`config.mk`:
```
export PLATFORM = ihp-sg13g2
export DESIGN_NAME = fetch_unit
export DESIGN_NICKNAME = d
export VERILOG_FILES = /design/src/rtl/riscv_pkg.sv /design/src/rtl/pc_next.sv /design/src/rtl/fetch_unit.sv
export SDC_FILE = /design/constraint.sdc
export NUM_CORES = 1
export LEC_CHECK = 0
export ABC_AREA = 1
export BUFFER_PORTS_ARGS = -buffer_cell sg13g2_buf_2
export CAP_MARGIN = 20
export CORE_MARGIN = 22
export CORE_UTILIZATION = 35
export DETAILED_ROUTE_END_ITERATION = 16
export SETUP_SLACK_MARGIN = 0.02
export SLEW_MARGIN = 20
export SYNTH_ARGS = -nofsm -noshare
export SYNTH_HDL_FRONTEND = slang
export SYNTH_SLANG_ARGS = --single-unit
```
`constraint.sdc`:
```
create_clock -name clk -period 3.1 [get_ports clk]
set_input_delay 0.93 -clock clk [delete_from_list [all_inputs] [get_ports clk]]
set_output_delay 0.93 -clock clk [all_outputs]
set_load 0.005 [all_outputs]
```
`src/rtl/riscv_pkg.sv`:
```
// Shared definitions for the fetch unit and control unit: NOP encoding, fetch FSM states,
// base opcodes. Define FETCH_MISALIGN_CHK_EN to add the ERR state for misaligned targets.
package riscv_pkg;

  localparam logic [31:0] INSN_NOP      = 32'h0000_0013;
  localparam logic [31:0] PC_STEP       = 32'd4;
  localparam logic [31:0] PC_ALIGN_MASK = 32'hFFFF_FFFC;

  localparam logic [6:0] OPC_LUI    = 7'b0110111;
  localparam logic [6:0] OPC_AUIPC  = 7'b0010111;
  localparam logic [6:0] OPC_JAL    = 7'b1101111;
  localparam logic [6:0] OPC_JALR   = 7'b1100111;
  localparam logic [6:0] OPC_BRANCH = 7'b1100011;
  localparam logic [6:0] OPC_LOAD   = 7'b0000011;
  localparam logic [6:0] OPC_STORE  = 7'b0100011;
  localparam logic [6:0] OPC_OP_IMM = 7'b0010011;
  localparam logic [6:0] OPC_OP     = 7'b0110011;

  typedef enum logic [1:0] {
    StFetch,
    StHold
`ifdef FETCH_MISALIGN_CHK_EN
    ,
    StErr
`endif
  } fetch_state_e;

  function automatic logic word_aligned(input logic [31:0] addr);
    return addr[1:0] == 2'b00;
  endfunction

endpackage

```
`src/rtl/pc_next.sv`:
```
// Next-PC adder: sequential step or taken branch offset, both modulo 2^32.
module pc_next
  import riscv_pkg::*;
(
  input  logic [31:0] pc_base_i,
  input  logic [31:0] imm_i,
  input  logic        taken_i,
  output logic [31:0] pc_next_o
);

  always_comb begin
    pc_next_o = taken_i ? (pc_base_i + imm_i) : (pc_base_i + PC_STEP);
  end

endmodule

```
`src/rtl/fetch_unit.sv`:
```
// Single-outstanding instruction fetch: request a word, hold it for decode, then step or branch.
// Define FETCH_MISALIGN_CHK_EN to trap misaligned next-PC values in ERR with a misalign output.
module fetch_unit
  import riscv_pkg::*;
#(
  parameter logic [31:0] RESET_PC = 32'h0000_0000
) (
  input  logic        clk,
  input  logic        rst,
  output logic        imem_req,
  output logic [31:0] imem_addr,
  input  logic        imem_ack,
  input  logic [31:0] imem_rdata,
  output logic [31:0] I,
  output logic [31:0] pc_out,
  output logic        valid,
  input  logic        ready,
  input  logic        PCsrc,
  input  logic [31:0] imm
`ifdef FETCH_MISALIGN_CHK_EN
  ,
  output logic        misalign
`endif
);

  fetch_state_e state_q, state_d;
  logic [31:0]  pc_q, pc_d;
  logic [31:0]  insn_q, insn_d;
  logic [31:0]  pc_out_q, pc_out_d;
  logic         valid_q, valid_d;
  logic [31:0]  pc_calc;
`ifdef FETCH_MISALIGN_CHK_EN
  logic         misalign_q, misalign_d;
`endif

  // Branch target is relative to the instruction currently presented to decode.
  pc_next u_pc_next (
    .pc_base_i (pc_out_q),
    .imm_i     (imm),
    .taken_i   (PCsrc),
    .pc_next_o (pc_calc)
  );

  always_comb begin
    state_d  = state_q;
    pc_d     = pc_q;
    insn_d   = insn_q;
    pc_out_d = pc_out_q;
    valid_d  = valid_q;
`ifdef FETCH_MISALIGN_CHK_EN
    misalign_d = misalign_q;
`endif
    unique case (state_q)
      StFetch: begin
        if (imem_ack) begin
          insn_d   = imem_rdata;
          pc_out_d = pc_q;
          valid_d  = 1'b1;
          state_d  = StHold;
        end
      end
      StHold: begin
        if (ready) begin
          valid_d = 1'b0;
`ifdef FETCH_MISALIGN_CHK_EN
          if (!word_aligned(pc_calc)) begin
            misalign_d = 1'b1;
            state_d    = StErr;
          end else begin
            pc_d    = pc_calc;
            state_d = StFetch;
          end
`else
          pc_d    = pc_calc & PC_ALIGN_MASK;
          state_d = StFetch;
`endif
        end
      end
`ifdef FETCH_MISALIGN_CHK_EN
      StErr: begin
        state_d = StErr;
      end
`endif
      default: state_d = StFetch;
    endcase
  end

  always_ff @(posedge clk) begin
    if (rst) begin
      state_q  <= StFetch;
      pc_q     <= RESET_PC;
      insn_q   <= INSN_NOP;
      pc_out_q <= RESET_PC;
      valid_q  <= 1'b0;
`ifdef FETCH_MISALIGN_CHK_EN
      misalign_q <= 1'b0;
`endif
    end else begin
      state_q  <= state_d;
      pc_q     <= pc_d;
      insn_q   <= insn_d;
      pc_out_q <= pc_out_d;
      valid_q  <= valid_d;
`ifdef FETCH_MISALIGN_CHK_EN
      misalign_q <= misalign_d;
`endif
    end
  end

  // Gate with rst so no request escapes while the memory side is also being reset.
  assign imem_req  = (state_q == StFetch) && !rst;
  assign imem_addr = pc_q;
  assign I         = insn_q;
  assign pc_out    = pc_out_q;
  assign valid     = valid_q;
`ifdef FETCH_MISALIGN_CHK_EN
  assign misalign  = misalign_q;
`endif

endmodule

```
# Word level (Yosys, flattened, before mapping)
# Cells that the tools add are included.
word_totals:
  register_bits: 95
  in_bits: 69
  word_cells: 25
classes:
  n_addsub: 2
  eq_ne: 3
  n_mux: 7
  n_reduce_logical: 8
ops:
  columns: ["operator", "count"]
  rows:
  - ["32-bit by 3-bit adder with 32-bit output (second input constant)", 1]
  - ["32-bit adder", 1]
  - ["32-bit two-way mux", 1]
  - ["2-bit AND reduction", 3]
  - ["2-bit two-way mux", 2]
  - ["2-bit inequality test (second input constant)", 2]
  - ["2-bit case mux with 2 select lines", 1]
  - ["3-bit AND reduction", 1]
  - ["2-bit by 1-bit == test with 1-bit output (second input constant)", 1]
  - ["2-bit logical NOT", 1]
  - ["1-bit two-way mux", 2]
  - ["1-bit case mux with 2 select lines", 1]
  - ["2-bit nonzero test", 1]
  - ["1-bit logical AND", 1]
  - ["1-bit logical NOT", 1]

# Logic depth before layout (Yosys ltp)
# Gate-level depths: netlist (run 1).
logic_depth:
  ltp_word: 3
  ltp_mapped: 35
  ltp_nobuf: 35

# Modules after synthesis
# A second synthesis (run 1) with hierarchy kept.
unflattened:
  cells_unflattened: 1016
  area_unflattened_um2: 11922.4
modules_own_cells:
  columns: ["mod", "n_inst", "cells_each", "area_each_um2", "seq_area_each_um2"]
  rows:
  - ["fetch_unit", 1, 536, 8135.8, 4556.0]
  - ["pc_next", 1, 480, 3786.6, 0.0]

# Least setup slack after synthesis (run 1)
# OpenSTA, ideal clock, no wires.
synth_path:
  path_kind: "input-to-reg"
  start: "input port PCsrc"
  end: "register pc_q[30], in the netlist imem_addr[30]"
  setup_time_ns: 0.121
  arrival_time_ns: 2.788
  required_ns: 2.979
  slack_ns: 0.191
  stages: 33
  path_buffers: 1
  path_cell_list: "buf_16 -> nand2_2 -> nand2_2 -> o21ai_1 -> nand2_2 -> nand2_2 -> nand2_2 -> a21oi_2 -> nand2_2 -> nand2_2 -> nand2_2 -> nand3_1 -> nand3_1 -> nand2_2 -> nand3_1 -> nand2_2 -> nand3_1 -> nand2_2 -> nand3_1 -> nand2_2 -> nand2_2 -> nand2_2 -> nand2_2 -> nand2_2 -> nand2_2 -> nand2_2 -> nand2_2 -> nand2_2 -> nand2_2 -> nand3_1 -> nand2_2 -> nor2_2 -> nor2_2"
synth_lines:
  columns: ["element", "line_no", "source"]
  rows:
  - ["from (decl)", "fetch_unit.sv:18", "input logic PCsrc,"]
  - ["to (signal assigned)", "fetch_unit.sv:100", "pc_q <= pc_d;"]
  - ["to (decl)", "fetch_unit.sv:27", "logic [31:0] pc_q, pc_d;"]

==> results of run 1 <==
[path summary, 6_finish.rpt]
kind | from | slack (ns) | to | cells after the start
worst max-delay path | PCsrc | 0.23 | imem_addr[14] | 30
worst min-delay path | imem_addr[2] | 0.30 | pc_out[2] | 2
worst max register to register | pc_out[2] | 0.75 | imem_addr[14] | 28
worst min register to register | imem_addr[2] | 0.30 | pc_out[2] | 2
[tightest hold or removal path, stage by stage (launching register included)]
cell and delay (ns):
sg13g2_dfrbpq_1 0.19, sg13g2_inv_1 0.04, sg13g2_a21oi_1 0.05
[cells by family (layout without fill, tap and decap cells)]
| group | after synthesis | after routing | synth area share [%] |
|---|---|---|---|
| other | 2 | 97 | 0.154 |
| buffers and inverters | 150 | 397 | 9.94 |
| xor gates and xnor gates | 26 | 26 | 4.01 |
| AOI/OAI and AO/OA | 232 | 232 | 22.5 |
| and+or+nand+nor | 156 | 156 | 14.9 |
| DFF | 93 | 93 | 48.5 |
[per-layer routing]
layer   GRT usage (%)  vias up  part of all wire (%)
Metal4              0        2                   1.7
Metal2           15.3     2052                    50
Metal5              0        -                0.0047
Metal1              -     2793                     -
Metal3           11.6       58                    48
[cell type report]
class	instances	area share (%)
clock inverters	3	0.128
clock buffers	17	5.87
repair buffers	266	17.5
tie cells	97	5.51
multi-input cells	414	30.6
inverters	111	4.73
flip-flops and latches	93	35.7
[stage by stage]
stage                     std cells  setup TNS (ns)  hold slack [ns]  total power [mW]
after global placement          967         -0.0347            0.284              2.13
after floorplan                 754               0            0.285              1.97
after detailed placement        967          -0.201            0.290              2.14
final                          1001               0            0.301              3.27
after global routing           1001               0            0.305              3.39
after CTS                       987               0            0.299              3.30
[what timing repair did]
item | in CTS | in global routing
gates resized for setup | 0 | 3
endpoints found under the hold margin | 0 | 0
endpoints found under the setup margin | 0 | 4
hold buffers | 0 | 0
setup buffers | 0 | 14
[cells in the final DEF (no fill, tap or decap), drive strengths merged]
cell type / netlist / final
o21ai: 111 / 111
xnor2: 15 / 15
a221oi: 1 / 1
nor2b: 12 / 12
and2: 1 / 1
xor2: 11 / 11
nor2: 33 / 33
nand3: 14 / 14
a21oi: 120 / 120
buf: 39 / 283
tielo: 1 / 4
nor3: 16 / 16
tiehi: 1 / 93
inv: 111 / 114
and3: 7 / 7
nand2b: 12 / 12
dfrbpq: 93 / 93
nand2: 61 / 61
[registers in the layout, summed over array words and instances, names as in the netlist]
register	cells
state_q	1
imem_addr	30
I	32
pc_out	30
[report_power, final]
part | internal, mW | switching, mW
combinational | 0.158 | 0.204
clock | 0.775 | 0.366
sequential | 1.73 | 0.0372
total | 2.66 | 0.607
==> results_tabular.tex, run 1 <==
\begin{tabular}{lr}
\hline
Metric & Value \\
\hline
\multicolumn{2}{l}{\textbf{Clocking}} \\
Number of sinks driven by the clock tree & 93 \\
Clock latency at the later pin of the worst-skew pair & approximately 0.30 ns \\
Clock H-tree levels & 4 \\
TritonCTS clock tree & built \\
Clock root buffer master & sg13g2\_buf\_8 \\
Inserted Clock Buffers & 17 \\
Number of buffers on the longest clock path & 2 \\
Clk pin slew, worst setup/hold paths & $\sim$0.030 ns \\
\multicolumn{2}{l}{\textbf{Power and ir drop}} \\
Max VDD drop & about 0.0044 V \\
Power density relative to cell area & around 260 mW/mm² \\
Leakage & roughly 930 nW \\
\multicolumn{2}{l}{\textbf{Setup path}} \\
Worst path max stage delay & roughly 0.18 ns \\
CP top delay family & simple AND/OR/NAND/NOR gates \\
Critical Path End Type & flop \\
CP Max Fanout & 8 \\
Startpoint type of the worst setup path & input pin \\
Path type of the worst setup path & input pin to flop \\
Crit-path most repeated cell & sg13g2\_buf\_1 \\
CP required & roughly 3.3 ns \\
Number of buffers and inverters on the critical path & 12 \\
Arrival time reported for the critical path endpoint & around 3.0 ns \\
Cell with the biggest individual delay on the critical path & sg13g2\_o21ai\_1 \\
\multicolumn{2}{l}{\textbf{Global route}} \\
Wire length of the first global-routing pass & between 30 and 40 mm \\
Global-route congestion overflow total & 0 \\
GR Util All Layers & between 6 and 7\% \\
Number of global-route vias before repair & a little over 5000 \\
Largest net degree at the start of global routing & 17 \\
Initial antenna violation count & 0 \\
\multicolumn{2}{l}{\textbf{Route}} \\
Remaining number of nets flagged by the antenna check after routing & 0 \\
Drt first pass iters & 4 \\
Number of vias per cell & $\sim$5 \\
Wire length on Metal2 & 10.8 mm \\
Number of DRC violations after detailed routing & 0 \\
Metal3 routed WL & 10.3 mm \\
Number of DRC markers after the initial detailed-route iteration & around 160 \\
Mean routed wirelength per cell & approximately 21 µm \\
Sum of Metal4 wire segment lengths after detailed routing & roughly 370 µm \\
Total wirelength of the detailed-routed design & roughly 21 mm \\
Vias & 4905 \\
\multicolumn{2}{l}{\textbf{Timing}} \\
Max-slew violations & 0 \\
Worst setup slack after layout & approximately 0.23 ns \\
Worst slew pin tran & about 0.33 ns \\
Max transition margin & 86.7\% \\
Count of final setup violators & 0 \\
Hold violation count in the final report & 0 \\
Final critical-path share of the clock period & between 90 and 100\% \\
FMAX & around 0.35 GHz \\
Final Skew & approximately 0.0035 ns \\
Setup repair after global routing missed its margin & false \\
Pins over their fanout limit & 1 \\
Min Clock Period, post-route & $\sim$2.9 ns \\
\multicolumn{2}{l}{\textbf{Run status}} \\
Violations in the final reports & fanout limit \\
Outcome & finished, violations left \\
\multicolumn{2}{l}{\textbf{Synth}} \\
Portion of the post-synthesis area used by sequential elements & 48.5\% \\
Most frequently used cell type in the post-synthesis netlist & sg13g2\_a21oi\_1 \\
Cell type with the largest total area after synthesis & sg13g2\_dfrbpq\_1 \\
Distinct cells, synth & 24 \\
Synth Register Bits & 93 \\
Leading cell types by total area after synthesis & sg13g2\_dfrbpq\_1 48\%, sg13g2\_a21oi\_1 11\%, sg13g2\_o21ai\_1 11\% \\
Synthesized area per cell & 14.3 µm² \\
Post-synth top cells & 119 x sg13g2\_a21oi\_1, 111 x sg13g2\_inv\_1, 111 x sg13g2\_o21ai\_1 \\
Mapped Area & about 0.0094 mm² \\
Most used flip-flop cell after synthesis & sg13g2\_dfrbpq\_1 \\
Count of synthesis-stage warnings from yosys & 1 \\
Synth top area share & 48.5\% \\
Gate count of the mapped netlist & roughly 660 \\
\multicolumn{2}{l}{\textbf{Layout}} \\
Post-layout nets & 1069 \\
Footprint of the multi-input gates & between 0.003 and 0.004 mm² \\
Area growth, synth to finish & 35.8\% \\
Sequential cell area & between 0.004 and 0.005 mm² \\
Filler Cell Count & 1625 \\
Count of inserted antenna diode cells & 0 \\
Fraction of the core area covered by cells at the end of the flow & $\sim$48\% \\
Final non-filler cell area & 0.0128 mm² \\
Ratio of cells with drive above 1 in the final layout & between 20 and 25\% \\
\multicolumn{2}{l}{\textbf{Placement}} \\
Detailed-placement wirelength estimate & approximately 18 mm \\
Worst setup slack after placement & -0.0718 ns \\
Port Buf Inserts & 160 \\
Gpl congestion & 0.573 \\
Placed cell area & $\sim$0.012 mm² \\
\multicolumn{2}{l}{\textbf{Floorplanning}} \\
Height of the chip & 208 µm \\
Die Span X & 208 µm \\
Area of the die & 0.0432 mm² \\
Row count & 43 \\
Num tapcells & 0 \\
Core footprint & roughly 0.027 mm² \\
Number of placed I/O pins & approximately 170 \\
Initial cell density of the core & between 30\% and 40\% \\
\multicolumn{2}{l}{\textbf{Min path}} \\
Hold crit path type & flop to flop \\
\multicolumn{2}{l}{\textbf{Job}} \\
Max-cap violations & 0 \\
\hline
\end{tabular}
(Power assumes the default switching activity.)
==> run 2, diff against run 1 <==
ABC_AREA = default   (was 1)
CAP_MARGIN = default   (was 20)
SETUP_SLACK_MARGIN = default   (was 0.02)
==> results_tabular.tex, run 2 <==
\begin{tabular}{lr}
\hline
Metric & Value \\
\hline
\multicolumn{2}{l}{\textbf{Route}} \\
Vias & 6762 (+38\%) \\
Wire length on Metal2 & 14.8 mm (+38\%) \\
Number of vias per cell & 5.50 (+12\%) \\
Number of DRC markers after the initial detailed-route iteration & 321 (+110\%) \\
Mean routed wirelength per cell & 24.1 µm (+12\%) \\
Uppermost routed layer & Metal5 \\
Metal3 routed WL & 14.2 mm (+37\%) \\
Remaining number of nets flagged by the antenna check after routing & 0 (unchanged) \\
Number of DRC violations after detailed routing & 0 (unchanged) \\
Drt first pass iters & 4 (unchanged) \\
Total wirelength of the detailed-routed design & 29.6 mm (+38\%) \\
Sum of Metal4 wire segment lengths after detailed routing & 610 µm (+65\%) \\
\multicolumn{2}{l}{\textbf{Synth}} \\
Count of synthesis-stage warnings from yosys & 1 (unchanged) \\
Leading cell types by total area after synthesis & sg13g2\_dfrbpq\_1 39\%, sg13g2\_nand2\_1 12\%, sg13g2\_a21oi\_1 8.7\% \\
Most frequently used cell type in the post-synthesis netlist & sg13g2\_nand2\_1 \\
Distinct cells, synth & 33 (+38\%) \\
Cell type with the largest total area after synthesis & sg13g2\_dfrbpq\_1 \\
Portion of the post-synthesis area used by sequential elements & 38.9\% (-9.5 points) \\
Gate count of the mapped netlist & 891 (+35\%) \\
Mapped Area & 0.0117 mm² (+24\%) \\
Post-synth top cells & 191 x sg13g2\_nand2\_1, 112 x sg13g2\_a21oi\_1, 93 x sg13g2\_dfrbpq\_1 \\
Most used flip-flop cell after synthesis & sg13g2\_dfrbpq\_1 \\
Synthesized area per cell & 13.1 µm² (-8.0\%) \\
Synth top area share & 38.9\% (-9.5 points) \\
Synth Register Bits & 93 (unchanged) \\
\multicolumn{2}{l}{\textbf{Clocking}} \\
Clock latency at the later pin of the worst-skew pair & 0.30 ns (about the same) \\
TritonCTS clock tree & built \\
Clock H-tree levels & 4 (unchanged) \\
Inserted Clock Buffers & 17 (unchanged) \\
Post-CTS Hold Buffers & 0 (unchanged) \\
Number of buffers on the longest clock path & 2 (unchanged) \\
Number of sinks driven by the clock tree & 93 (unchanged) \\
Clk pin slew, worst setup/hold paths & 0.03 ns (about the same) \\
Clock root buffer master & sg13g2\_buf\_8 \\
\multicolumn{2}{l}{\textbf{Timing}} \\
Final critical-path share of the clock period & 95.4\% (+3.0 points) \\
Hold violation count in the final report & 0 (unchanged) \\
Final Skew & 0.00858 ns (+0.00508 ns) \\
Worst slew pin tran & 0.307 ns (-0.0274 ns) \\
FMAX & 0.338 GHz (-3.1\%) \\
Hold Worst Slack & 0.296 ns (-0.00544 ns) \\
Max-slew violations & 0 (unchanged) \\
Count of final setup violators & 0 (unchanged) \\
Max transition margin & 87.8\% (+1.1 points) \\
Min Clock Period, post-route & 2.96 ns (+0.0923 ns) \\
Pins over their fanout limit & 1 (unchanged) \\
\multicolumn{2}{l}{\textbf{Layout}} \\
Footprint of the multi-input gates & 0.00630 mm² (+62\%) \\
Leading cell type in the layout, fill and taps excluded & sg13g2\_nand2\_1 \\
Fraction of the core area covered by cells at the end of the flow & 45.7\% (-2.3 points) \\
Filler Cell Count & 2066 (+27\%) \\
Leading cell types in the layout, fill and taps excluded & 191 x sg13g2\_nand2\_1, 167 x sg13g2\_buf\_2, 140 x sg13g2\_buf\_1 \\
Count of inserted antenna diode cells & 0 (unchanged) \\
Post-layout nets & 1297 (+21\%) \\
Sequential cell area & 0.00456 mm² (unchanged) \\
Largest register FFs & 32 (unchanged) \\
Area growth, synth to finish & 29.2\% \\
Ratio of cells with drive above 1 in the final layout & 16.1\% (-5.9 points) \\
\multicolumn{2}{l}{\textbf{Setup path}} \\
Arrival time reported for the critical path endpoint & 3.15 ns (+0.11 ns) \\
CP required & 3.29 ns (+0.02 ns) \\
Startpoint type of the worst setup path & input pin \\
CP Max Fanout & 7 (-1) \\
Critical Path End Type & flop \\
Path type of the worst setup path & input pin to flop \\
\multicolumn{2}{l}{\textbf{Global route}} \\
Wire length of the first global-routing pass & 45.5 mm (+41\%) \\
Initial antenna violation count & 0 (unchanged) \\
Number of global-route vias before repair & 6899 (+36\%) \\
GR Util All Layers & 7.63\% (+0.99 points) \\
Largest net degree at the start of global routing & 17 (unchanged) \\
Global-route congestion overflow total & 0 (unchanged) \\
\multicolumn{2}{l}{\textbf{Floorplanning}} \\
Number of placed I/O pins & 167 (unchanged) \\
Die Span X & 227 µm (+9.1\%) \\
Row count & 48 (+12\%) \\
Num tapcells & 0 (unchanged) \\
Core footprint & 0.0331 mm² (+24\%) \\
Area of the die & 0.0515 mm² (+19\%) \\
Initial cell density of the core & 35.4\% (about the same) \\
Height of the chip & 227 µm (+9.1\%) \\
\multicolumn{2}{l}{\textbf{Power and ir drop}} \\
Power density relative to cell area & 210 mW/mm² (-18\%) \\
Leakage & 1190 nW (+28\%) \\
Max VDD drop & 0.00380 V (-14\%) \\
\multicolumn{2}{l}{\textbf{Placement}} \\
Detailed-placement wirelength estimate & 23.9 mm (+35\%) \\
Port Buf Inserts & 160 (unchanged) \\
Gpl congestion & 0.578 (+0.80\%) \\
\multicolumn{2}{l}{\textbf{Run status}} \\
Violations in the final reports & fanout limit \\
Outcome & finished, violations left \\
\multicolumn{2}{l}{\textbf{Job}} \\
Max-cap violations & 0 (unchanged) \\
\multicolumn{2}{l}{\textbf{Min path}} \\
Hold crit path type & flop to flop \\
\hline
\end{tabular}
## run 2: cells by family after synthesis
group	Yosys count	synth area share, %
DFF	93	38.9
AOI/OAI and AO/OA	225	18.8
and+or+nand+nor	400	28.0
other	2	0.124
xor gates and xnor gates	53	6.58
muxes	1	0.155
buffers and inverters	117	7.40
## run 2: through the flow
| stage | worst slack (ns) | power (mW) | setup TNS [ns] | instance area (µm²) | cells |
|---|---|---|---|---|---|
| 3_5_place_dp | -0.246 | 2.02 | -0.744 | 14200 | 1202 |
| 6_report | 0.142 | 3.18 | 0 | 15100 | 1229 |
| 5_1_grt | -0.0311 | 3.29 | -0.0311 | 15100 | 1229 |
| 4_1_cts | 0.0708 | 3.20 | 0 | 15000 | 1222 |
| 2_1_floorplan | 0.108 | 1.88 | 0 | 12400 | 986 |
| 3_3_place_gp | -0.155 | 2.02 | -0.382 | 14200 | 1202 |
## run 2: repair_timing
action / 4_1_cts / 5_1_grt
hold endpoints to repair: 0 / 0
gates resized for setup: 0 / 10
setup buffers: 0 / 7
endpoints found under the setup margin: 0 / 3
## run 2: worst paths after layout
path | start | depth (start not counted) | endpoint | slack [ns]
max reg2reg | pc_out[2] | 15 | imem_addr[31] | 0.64
max | PCsrc | 19 | imem_addr[31] | 0.14
min | I[13] | 2 | I[13] | 0.30
min reg2reg | I[13] | 2 | I[13] | 0.30
## run 2: critical path, cell delays in order
cell and delay [ns]:
sg13g2_buf_2 0.11, sg13g2_buf_8 0.11, sg13g2_buf_2 0.10, sg13g2_buf_4 0.12, sg13g2_nand3_1 0.08, sg13g2_a221oi_1 0.18, sg13g2_a21o_1 0.14, sg13g2_o21ai_1 0.07
sg13g2_or4_1 0.20, sg13g2_nand4_1 0.06, sg13g2_a221oi_1 0.08, sg13g2_buf_2 0.12, sg13g2_o21ai_1 0.13, sg13g2_a21o_2 0.19, sg13g2_buf_1 0.09, sg13g2_nand4_1 0.10
sg13g2_and2_1 0.12, sg13g2_and4_1 0.09, sg13g2_or3_1 0.13
## run 2: report_power, final
group          internal, mW  switching, mW  total [mW]
Combinational         0.127          0.184       0.311
Sequential             1.68         0.0214        1.70
Clock                 0.776          0.390        1.17
Total                  2.58          0.595        3.18
## run 2: final cells by class
cell class / count / share of cell area, %
clock inverters: 3 / 0.108
repair buffers: 312 / 17.5
flip-flops and latches: 93 / 30.1
clock buffers: 17 / 4.96
inverters: 28 / 1.01
multi-input cells: 679 / 41.7
tie cells: 97 / 4.66
## run 2: per-layer routing
layer	vias to the layer above	GRT usage [%]
Metal5	-	0
Metal4	2	0.0429
Metal3	118	13.0
Metal2	3009	18.0
Metal1	3633	-
==> run 3, diff against run 2 <==
CORE_ASPECT_RATIO = 0.6   (was default)
==> results_tabular.tex, run 3 (synthesized netlist as in run 2, its figures left out) <==
\begin{tabular}{lr}
\hline
Metric & Value \\
\hline
\multicolumn{2}{l}{\textbf{Run status}} \\
Outcome & finished, violations left \\
Violations in the final reports & fanout limit \\
\multicolumn{2}{l}{\textbf{Route}} \\
Mean routed wirelength per cell & 24.6 µm (+2.0\%) \\
Number of vias per cell & 5.46 (-0.75\%) \\
Drt first pass iters & 4 (unchanged) \\
Number of DRC markers after the initial detailed-route iteration & 282 (-12\%) \\
Number of DRC violations after detailed routing & 0 (unchanged) \\
Total wirelength of the detailed-routed design & 30.3 mm (+2.2\%) \\
Vias & 6722 (-0.59\%) \\
Remaining number of nets flagged by the antenna check after routing & 0 (unchanged) \\
\multicolumn{2}{l}{\textbf{Floorplanning}} \\
Die Span X & 280 µm (+23\%) \\
Area of the die & 0.0520 mm² (+1.0\%) \\
Number of placed I/O pins & 167 (unchanged) \\
Core footprint & 0.0330 mm² (-0.40\%) \\
Num tapcells & 0 (unchanged) \\
Height of the chip & 186 µm (-18\%) \\
Row count & 37 (-23\%) \\
Initial cell density of the core & 35.5\% (+0.14 points) \\
\multicolumn{2}{l}{\textbf{Clocking}} \\
Clk pin slew, worst setup/hold paths & 0.03 ns (about the same) \\
Inserted Clock Buffers & 17 (unchanged) \\
Number of sinks driven by the clock tree & 93 (unchanged) \\
Clock H-tree levels & 4 (unchanged) \\
Post-CTS Hold Buffers & 0 (unchanged) \\
Clock latency at the later pin of the worst-skew pair & 0.30 ns (about the same) \\
Number of buffers on the longest clock path & 2 (unchanged) \\
Clock root buffer master & sg13g2\_buf\_8 \\
TritonCTS clock tree & built \\
\multicolumn{2}{l}{\textbf{Power and ir drop}} \\
Max VDD drop & 0.00560 V (+47\%) \\
Leakage & 1170 nW (-1.8\%) \\
Power density relative to cell area & 210 mW/mm² (about the same) \\
\multicolumn{2}{l}{\textbf{Global route}} \\
Wire length of the first global-routing pass & 46.1 mm (+1.3\%) \\
GR Util Metal4 & 0\% (-0.043 points) \\
Global routing Metal2 resource utilization & 17.7\% (-0.33 points) \\
Number of global-route vias before repair & 7112 (+3.1\%) \\
GR Util All Layers & 7.64\% (about the same) \\
Most used routing layer in global routing & Metal2 \\
Initial antenna violation count & 0 (unchanged) \\
Metal3 track utilization from global routing & 13.3\% (+0.31 points) \\
Largest net degree at the start of global routing & 17 (unchanged) \\
Global-route congestion overflow total & 0 (unchanged) \\
\multicolumn{2}{l}{\textbf{Timing}} \\
Setup repair after global routing missed its margin & false \\
Count of final setup violators & 0 (unchanged) \\
Final critical-path share of the clock period & 96.4\% (+1.0 points) \\
Worst slew pin tran & 0.479 ns (+0.172 ns) \\
Max transition margin & 80.9\% (-6.9 points) \\
Max-slew violations & 0 (unchanged) \\
FMAX & 0.335 GHz (-1.0\%) \\
Pins over their fanout limit & 1 (unchanged) \\
Final Skew & 0.00458 ns (-0.00400 ns) \\
Min Clock Period, post-route & 2.99 ns (+0.0312 ns) \\
Hold violation count in the final report & 0 (unchanged) \\
\multicolumn{2}{l}{\textbf{Setup path}} \\
Startpoint type of the worst setup path & input pin \\
CP required & 3.28 ns (about the same) \\
Setup slack of the most critical reg-to-reg path & 0.58 ns (-0.06 ns) \\
Cells along the critical path & buf\_4 > buf\_8 > buf\_8 > buf\_8 > nand3\_1 > a221oi\_1 > a21o\_1 > o21ai\_1 > or4\_1 > nand4\_1 > a221oi\_1 > o21ai\_1 > a21o\_1 > a221oi\_1 > nor4\_2 > and4\_1 > or3\_1 \\
Critical Path End Type & flop \\
Cell with the biggest individual delay on the critical path & sg13g2\_or4\_1 \\
Arrival time reported for the critical path endpoint & 3.17 ns (+0.02 ns) \\
Startpoint of the worst register-to-register path & pc\_out[3] \\
CP Max Fanout & 8 (+1) \\
Reg-to-Reg End & imem\_addr[31] \\
Worst path max stage delay & 0.25 ns (+0.05 ns) \\
R2R depth & 13 (-2) \\
Path type of the worst setup path & input pin to flop \\
\multicolumn{2}{l}{\textbf{Layout}} \\
Footprint of the multi-input gates & 0.00631 mm² (about the same) \\
Post-layout nets & 1299 (+0.15\%) \\
Count of placed standard cells in the final layout, fillers left out & 1231 (+0.16\%) \\
Largest register FFs & 32 (unchanged) \\
Count of inserted antenna diode cells & 0 (unchanged) \\
Sequential cell area & 0.00456 mm² (unchanged) \\
Filler Cell Count & 2126 (+2.9\%) \\
Ratio of cells with drive above 1 in the final layout & 15.9\% (-0.19 points) \\
Leading cell type in the layout, fill and taps excluded & sg13g2\_nand2\_1 \\
Area growth, synth to finish & 29.3\% (about the same) \\
Leading cell types in the layout, fill and taps excluded & 191 x sg13g2\_nand2\_1, 167 x sg13g2\_buf\_2, 143 x sg13g2\_buf\_1 \\
Final non-filler cell area & 0.0151 mm² (about the same) \\
\multicolumn{2}{l}{\textbf{Job}} \\
Max-cap violations & 0 (unchanged) \\
\multicolumn{2}{l}{\textbf{Min path}} \\
Worst Hold Launch & I[26] \\
Hold Crit Depth & 2 (unchanged) \\
Hold endpoint & I[26] \\
Hold crit path type & flop to flop \\
\multicolumn{2}{l}{\textbf{Placement}} \\
Gpl congestion & 0.511 (-12\%) \\
Detailed-placement wirelength estimate & 24.9 mm (+4.1\%) \\
Cell count after placement & 1207 (+0.42\%) \\
Port Buf Inserts & 160 (unchanged) \\
Placed cell area & 0.0143 mm² (+0.27\%) \\
\hline
\end{tabular}
==> run 3: worst max-delay path by stage <==
stage | from | endpoint | cells after the start | slack (ns)
detailed placement | PCsrc | imem_addr[31] | 17 | -0.23
global placement | PCsrc | imem_addr[31] | 15 | -0.17
floorplan | imm[9] | imem_addr[31] | 16 | 0.11
CTS | PCsrc | imem_addr[31] | 17 | 0.1
global route | PCsrc | imem_addr[31] | 17 | 0.001
finish | PCsrc | imem_addr[31] | 17 | 0.11
==> run 3: report_power, final <==
part	internal, mW	switching [mW]	total (mW)
combinational	0.128	0.186	0.314
sequential	1.68	0.0212	1.70
clock	0.775	0.386	1.16
total	2.58	0.593	3.17
==> run 3: worst max-delay path: cells and delay by family <==
family	cells	cell delay, ns
buffers and inverters	4	0.33
AND/OR/NAND/NOR	6	0.91
AO/OA/AOI/OAI	7	1.01
==> run 3: per-stage QoR <==
step / util (%) / total power, mW / setup WS, ns / hold slack [ns] / setup TNS [ns]
6_report: 45.9 / 3.17 / 0.111 / 0.298 / 0
5_1_grt: 45.9 / 3.29 / 0.00118 / 0.314 / 0
4_1_cts: 45.6 / 3.20 / 0.0962 / 0.299 / 0
3_5_place_dp: 43.3 / 2.02 / -0.228 / 0.289 / -0.765
3_3_place_gp: 43.3 / 2.02 / -0.173 / 0.286 / -0.556
2_1_floorplan: - / 1.88 / 0.108 / 0.285 / 0
==> run 3: repair_timing <==
action	CTS	global route
setup buffers	0	4
hold endpoints to repair	0	0
resized for setup	0	7
setup endpoints to repair	0	3
==> run 3: area by class of cell <==
cell class | count | share of cell area [%]
multi-input combinational | 679 | 41.7
sequential | 93 | 30.1
inverter | 28 | 1.01
tie | 97 | 4.65
clock inverter | 3 | 0.108
timing repair buffer | 314 | 17.4
clock buffer | 17 | 4.95
==> run 3: per-layer routing <==
layer,vias up,routed length (µm)
Metal3,95,14000
Metal2,2988,15800
Metal1,3639,-
Metal4,0,399
Metal5,-,0
